<file path="config.mk">
export PLATFORM = asap7
export DESIGN_NAME = store_buffer
export DESIGN_NICKNAME = d
export VERILOG_FILES = /design/src/rtl/store_buffer_pkg.sv /design/src/rtl/store_fwd_match.sv /design/src/rtl/store_buffer.sv
export SDC_FILE = /design/constraint.sdc
export NUM_CORES = 1
export LEC_CHECK = 0
export BUFFER_PORTS_ARGS = -buffer_cell BUFx4_ASAP7_75t_R
export CAP_MARGIN = 10
export CORE_ASPECT_RATIO = 1.5
export CORE_MARGIN = 2
export CORE_UTILIZATION = 60
export CORNER = TC
export CTS_CLUSTER_SIZE = 25
export DETAILED_ROUTE_END_ITERATION = 10
export PLACE_DENSITY = 0.82
export SYNTH_ARGS = -nofsm -noshare
export SYNTH_HDL_FRONTEND = slang
export SYNTH_SLANG_ARGS = --single-unit
</file>
<file path="constraint.sdc">
# times in ps, capacitances in fF
create_clock -name clk -period 499 [get_ports clk]
set_input_delay 99.8 -clock clk [delete_from_list [all_inputs] [get_ports clk]]
set_output_delay 99.8 -clock clk [all_outputs]
set_load 10 [all_outputs]
</file>
<file path="src/rtl/store_buffer_pkg.sv">
// store_buffer_pkg
// Shared constants and types for the store buffer and its forwarding matcher.
//   SB_XLEN   : address/data width
//   SB_IDX_HI : upper bit of the word-index field used for address match
//   SB_IDX_LO : lower bit of the word-index field (byte offset is ignored)
//   st_entry_t: one buffered store {addr, data}
package store_buffer_pkg;

  localparam int SB_XLEN   = 32;
  localparam int SB_IDX_HI = 5;
  localparam int SB_IDX_LO = 2;

  typedef struct packed {
    logic [SB_XLEN-1:0] addr;
    logic [SB_XLEN-1:0] data;
  } st_entry_t;

endpackage

</file>
<file path="src/rtl/store_fwd_match.sv">
// store_fwd_match
// DEPTH-way word-index comparator with youngest-first priority select.
// Ports:
//   i_idx      : word index of every storage slot
//   i_data     : data of every storage slot
//   i_wr_ptr   : next write slot; the youngest valid entry sits at i_wr_ptr-1
//   i_count    : number of valid entries (valid ones are i_wr_ptr-1 .. i_wr_ptr-count)
//   i_ld_valid : a load lookup is being presented
//   i_ld_idx   : word index of the load
//   o_hit      : some valid entry matches the load
//   o_data     : data of the youngest matching entry, 0 when no hit
module store_fwd_match
  import store_buffer_pkg::*;
#(
  parameter int DEPTH  = 4,
  parameter int IDX_HI = SB_IDX_HI,
  parameter int IDX_LO = SB_IDX_LO
) (
  input  logic [DEPTH-1:0][IDX_HI-IDX_LO:0] i_idx,
  input  logic [DEPTH-1:0][SB_XLEN-1:0]     i_data,
  input  logic [$clog2(DEPTH)-1:0]          i_wr_ptr,
  input  logic [$clog2(DEPTH):0]            i_count,
  input  logic                              i_ld_valid,
  input  logic [IDX_HI-IDX_LO:0]            i_ld_idx,
  output logic                              o_hit,
  output logic [SB_XLEN-1:0]                o_data
);

  localparam int PW = $clog2(DEPTH);
  localparam int CW = PW + 1;

  logic [PW-1:0] w_slot;

  // Walk from oldest (k=DEPTH) to youngest (k=1); the last match assigned
  // is therefore the youngest one.
  always_comb begin
    o_hit  = 1'b0;
    o_data = '0;
    w_slot = '0;
    for (int k = DEPTH; k >= 1; k--) begin
      w_slot = i_wr_ptr - PW'(k);
      if ((CW'(k) <= i_count) && (i_idx[w_slot] == i_ld_idx)) begin
        o_hit  = 1'b1;
        o_data = i_data[w_slot];
      end
    end
    if (!i_ld_valid) begin
      o_hit  = 1'b0;
      o_data = '0;
    end
  end

endmodule

</file>
<file path="src/rtl/store_buffer.sv">
// store_buffer
// In-order FIFO of pending stores between the MEM stage and data memory.
// Ports:
//   clk, reset         : clock, asynchronous active-low reset
//   st_valid/addr/data : store from the pipeline; st_ready = buffer not full
//   ld_valid/ld_addr   : load lookup; fwd_hit/fwd_data give youngest match
//   dm_grant           : data-memory write port free this cycle
//   dm_MemWr/addr/in   : head entry drained into data memory
//   empty/full/count   : occupancy
module store_buffer
  import store_buffer_pkg::*;
#(
  parameter int DEPTH  = 4,
  parameter int IDX_HI = SB_IDX_HI,
  parameter int IDX_LO = SB_IDX_LO
) (
  input  logic                     clk,
  input  logic                     reset,
  input  logic                     st_valid,
  input  logic [SB_XLEN-1:0]       st_addr,
  input  logic [SB_XLEN-1:0]       st_data,
  output logic                     st_ready,
  input  logic                     ld_valid,
  input  logic [SB_XLEN-1:0]       ld_addr,
  output logic                     fwd_hit,
  output logic [SB_XLEN-1:0]       fwd_data,
  input  logic                     dm_grant,
  output logic                     dm_MemWr,
  output logic [SB_XLEN-1:0]       dm_addr,
  output logic [SB_XLEN-1:0]       dm_in,
  output logic                     empty,
  output logic                     full,
  output logic [$clog2(DEPTH):0]   count
);

  localparam int PW = $clog2(DEPTH);
  localparam int CW = PW + 1;
  localparam int IW = IDX_HI - IDX_LO + 1;

  st_entry_t               r_mem [DEPTH];
  logic [PW-1:0]           r_wr_ptr;
  logic [PW-1:0]           r_rd_ptr;
  logic [CW-1:0]           r_count;

  logic                         w_push;
  logic                         w_pop;
  logic [DEPTH-1:0][IW-1:0]     w_idx;
  logic [DEPTH-1:0][SB_XLEN-1:0] w_data;
  logic                         w_unused_ld;

  assign count    = r_count;
  assign full     = (r_count == CW'(DEPTH));
  assign empty    = (r_count == '0);
  // No ready bypass: a pop in a full cycle frees the slot only next cycle.
  assign st_ready = !full;
  assign w_push   = st_valid & st_ready;
  // Drain only from stored entries, so a push into an empty buffer is not
  // written through in the same cycle.
  assign dm_MemWr = !empty & dm_grant;
  assign w_pop    = dm_MemWr;
  assign dm_addr  = empty ? '0 : r_mem[r_rd_ptr].addr;
  assign dm_in    = empty ? '0 : r_mem[r_rd_ptr].data;

  // Only the word-index bits of the load address take part in matching.
  assign w_unused_ld = ^{ld_addr[SB_XLEN-1:IDX_HI+1], ld_addr[IDX_LO-1:0]};

  always_comb begin
    for (int i = 0; i < DEPTH; i++) begin
      w_idx[i]  = r_mem[i].addr[IDX_HI:IDX_LO];
      w_data[i] = r_mem[i].data;
    end
  end

  always_ff @(posedge clk or negedge reset) begin
    if (!reset) begin
      r_wr_ptr <= '0;
      r_rd_ptr <= '0;
      r_count  <= '0;
    end else begin
      if (w_push) r_wr_ptr <= r_wr_ptr + PW'(1);
      if (w_pop)  r_rd_ptr <= r_rd_ptr + PW'(1);
      case ({w_push, w_pop})
        2'b10:   r_count <= r_count + CW'(1);
        2'b01:   r_count <= r_count - CW'(1);
        default: r_count <= r_count;
      endcase
    end
  end

  // Entry contents need no reset; validity is tracked by the pointers/count.
  always_ff @(posedge clk) begin
    if (w_push) r_mem[r_wr_ptr] <= '{addr: st_addr, data: st_data};
  end

  store_fwd_match #(
    .DEPTH  (DEPTH),
    .IDX_HI (IDX_HI),
    .IDX_LO (IDX_LO)
  ) u_fwd (
    .i_idx      (w_idx),
    .i_data     (w_data),
    .i_wr_ptr   (r_wr_ptr),
    .i_count    (r_count),
    .i_ld_valid (ld_valid),
    .i_ld_idx   (ld_addr[IDX_HI:IDX_LO]),
    .o_hit      (fwd_hit),
    .o_data     (fwd_data)
  );

endmodule

</file>
==> flow_metrics.py <==
metrics = {
    "clock_tree": {
        "root_buffer": "BUFx8",
        "hold_buffers": 0,
        "tritoncts": "done",
        "h-tree-depth": 1,
        "cts.path.max_buffers": 3,
        "numCtsBuffers": 16,
        "cts.sinks": 263,
        "insertion_delay_ps": 85,
        "clk_pin_slew_ps": 17,
    },
    "cells_and_area": {
        "num-fill-cells": 2330,
        "fin_util": 0.665,
        "final_common_cell": "AO21x1",
        "finalNetCount": 2472,
        "drive_gt1_frac": 0.345,
        "diodes": 0,
        "final_cell_mix": "AO21x1 (365), NAND2x1 (331), NOR2x1 (323)",
        "synthToLayoutAreaGrowth_pct": 9.45,
        "fin_cells": 2568,
    },
    "sta": {
        "fin_crit_sh": 1.20,
        "rsz0062_at_grt": "yes",
        "hold_viol": 0,
        "layout_setup_ws_ps": -102,
        "fin_crit_ps": 601,
        "finClkSkew_ps": 7.47,
        "maxSlewHeadroom": 0.368,
        "setup_viol": 33,
        "hold-worst-slack_ps": 10.1,
        "max_freq_mhz": 1660,
        "tightest_slew_ps": 202,
        "maxSlewViolCount": 0,
    },
    "yosys": {
        "synthFlopType": "DFFHQNx1",
        "yosysSeqAreaShare": 0.295,
        "ys_top_cells_by_area": "DFFHQNx1 (28%), AO21x1 (12%), NAND2x1 (11%)",
        "async_flop_share": 0.0266,
        "yosysUniqueCellTypes": 32,
        "synthCells": 2319,
        "yosys.area.top_type": "DFFHQNx1",
        "yosysWarnings": 1,
        "synth_seq_cells": 263,
        "netlist.area_leader.share": 0.284,
        "synth_area_per_cell_um2": 0.113,
        "synth_area_um2": 262,
    },
    "setup_path": {
        "crit_chain": "BUFx3 -> AND2x2 -> AOI21x1 -> AO21x1 -> XOR2x2 -> OR5x1 -> BUFx3 -> BUFx4 -> AO221x2 -> BUFx6f",
        "cp_slowest_cell": "DFFASRHQNx1",
        "ff2ff_path_depth": 7,
        "startpoint_type": "flop",
        "path_class": "flop to primary output",
        "critPathLaunch": "r_wr_ptr[0]",
        "max_stage_delay_ps": 77,
        "worst_ep_arrival_time_ps": 501,
        "cpMostUsedCell": "BUFx3",
        "crit_path_end_kind": "primary output",
        "required_ps": 399,
        "critPathMaxFanout": 12,
        "rr_startpoint": "r_wr_ptr[0]",
    },
    "drt": {
        "wire_per_inst_um": 2.28,
        "viasPerCell": 7.72,
        "drtIter0Drc": 422,
        "vias": 19800,
        "firstDrtPassIters": 4,
        "antenna_left": 0,
        "drt-total-wl_um": 5840,
        "drc_errors": 0,
    },
    "hold_path": {
        "hp-class": "input port to asynchronous set/reset pin",
    },
    "placed_design": {
        "placed_cells": 2532,
        "hpwl_um": 3740,
        "gp_congestion": 0.558,
        "portBuffers": 176,
        "dp_slack_ps": -14.3,
    },
    "global_route": {
        "grt_max_degree": 157,
        "grt_pass1_wl_um": 9050,
        "grt_pass1_vias": 18500,
        "overflow": 0,
        "groute.usage.overall": 0.110,
    },
    "outcome": {
        "status": "finished, violations left",
        "violations": "negative setup slack",
    },
    "die": {
        "fp.dieW_um": 21.1,
        "dieHeight_um": 29.6,
        "initial_utilization": 0.608,
        "rows": 94,
        "core_area_um2": 432,
        "die-area_um2": 624,
        "ioPinCount": 205,
    },
    "run": {
        "max-cap-violations": 0,
    },
}
==> metal layers <==
layer  vias to the layer above  routed length, um  global-route usage
M1                        7918                  -                   -
M2                       10600               1940               0.232
M3                        1180               2980               0.243
M4                         115                768              0.0355
M5                           2                151              0.0199
M6                           0                  2                   0
M7                           -                  0                   0
==> area by class of cell <==
type                    instances  area (um^2)  share of cell area
clock inverters                 7        0.948             0.00330
multi-input cells            1662          161               0.561
repair buffers                244         28.0              0.0975
tie cells                       7        0.306             0.00107
well taps                     188         5.48              0.0191
flip-flops and latches        263         77.3               0.269
clock buffers                  20         6.09              0.0212
inverters                     177         7.87              0.0274
==> worst paths after layout <==
path,end,slack [ps]
hold / removal,r_rd_ptr[0],10
setup reg to reg,r_mem[1][12],117
setup / recovery,fwd_data[24],-102
min in group clk,r_mem[2][20],42
hold reg to reg,r_mem[1][59],72
max in group asynchronous,count[2],469
==> sequential cells by signal, summed over array words and instances (netlist names) <==
register	cells
r_mem	256
r_wr_ptr	2
r_rd_ptr	2
count	3
==> cell usage after synthesis, types with 2 or more instances <==
library cell	number
OA21x2	202
XNOR2x2	15
AO21x1	365
BUFx6f	4
AO221x1	4
DFFHQNx1	256
AOI211x1	3
XOR2x2	11
NAND2x1	334
BUFx2	192
AO211x2	3
NOR3x1	3
AO32x1	32
AOI21x1	6
BUFx3	19
OR2x2	2
INVx1	177
NOR2x1	323
AO221x2	29
AND2x2	75
OR3x1	5
OA211x2	202
OAI21x1	2
DFFASRHQNx1	7
AND3x1	40
OR5x1	2
==> logic make-up after synthesis <==
kind of cell              count (synthesis)  share of synthesized area
xor gates and xnor gates                 26                     0.0159
DFF                                     263                      0.295
and+or+nand+nor                         786                      0.264
buffers and inverters                   393                     0.0918
other                                     1                   0.000167
AOI/OAI and AO/OA                       850                      0.334
==> per-stage QoR <==
step           TNS, ps  area, um^2
2_1_floorplan        0         263
3_3_place_gp      -169         277
3_5_place_dp      -279         277
4_1_cts          -3030         287
5_1_grt          -3474         287
6_report         -3087         287
==> timing repair <==
item / 4_1_cts / 5_1_grt
endpoints found under the setup margin: 96 / 96
pin swaps: 24 / 2
resized for setup: 82 / 6
gates cloned: 5 / 0
setup buffers: 4 / 0
==> critical path, delay by kind of cell (launching register included) <==
| kind | cells | cell delay [ps] |
|---|---|---|
| AOI/OAI and AO/OA | 3 | 80 |
| xor gates and xnor gates | 1 | 27 |
| buffers and inverters | 4 | 133 |
| DFF | 1 | 77 |
| and+or+nand+nor | 2 | 92 |
Power is left out: the tool's default activity adds up to more than one toggle a clock period on the data nets, which glitch-free logic cannot reach.
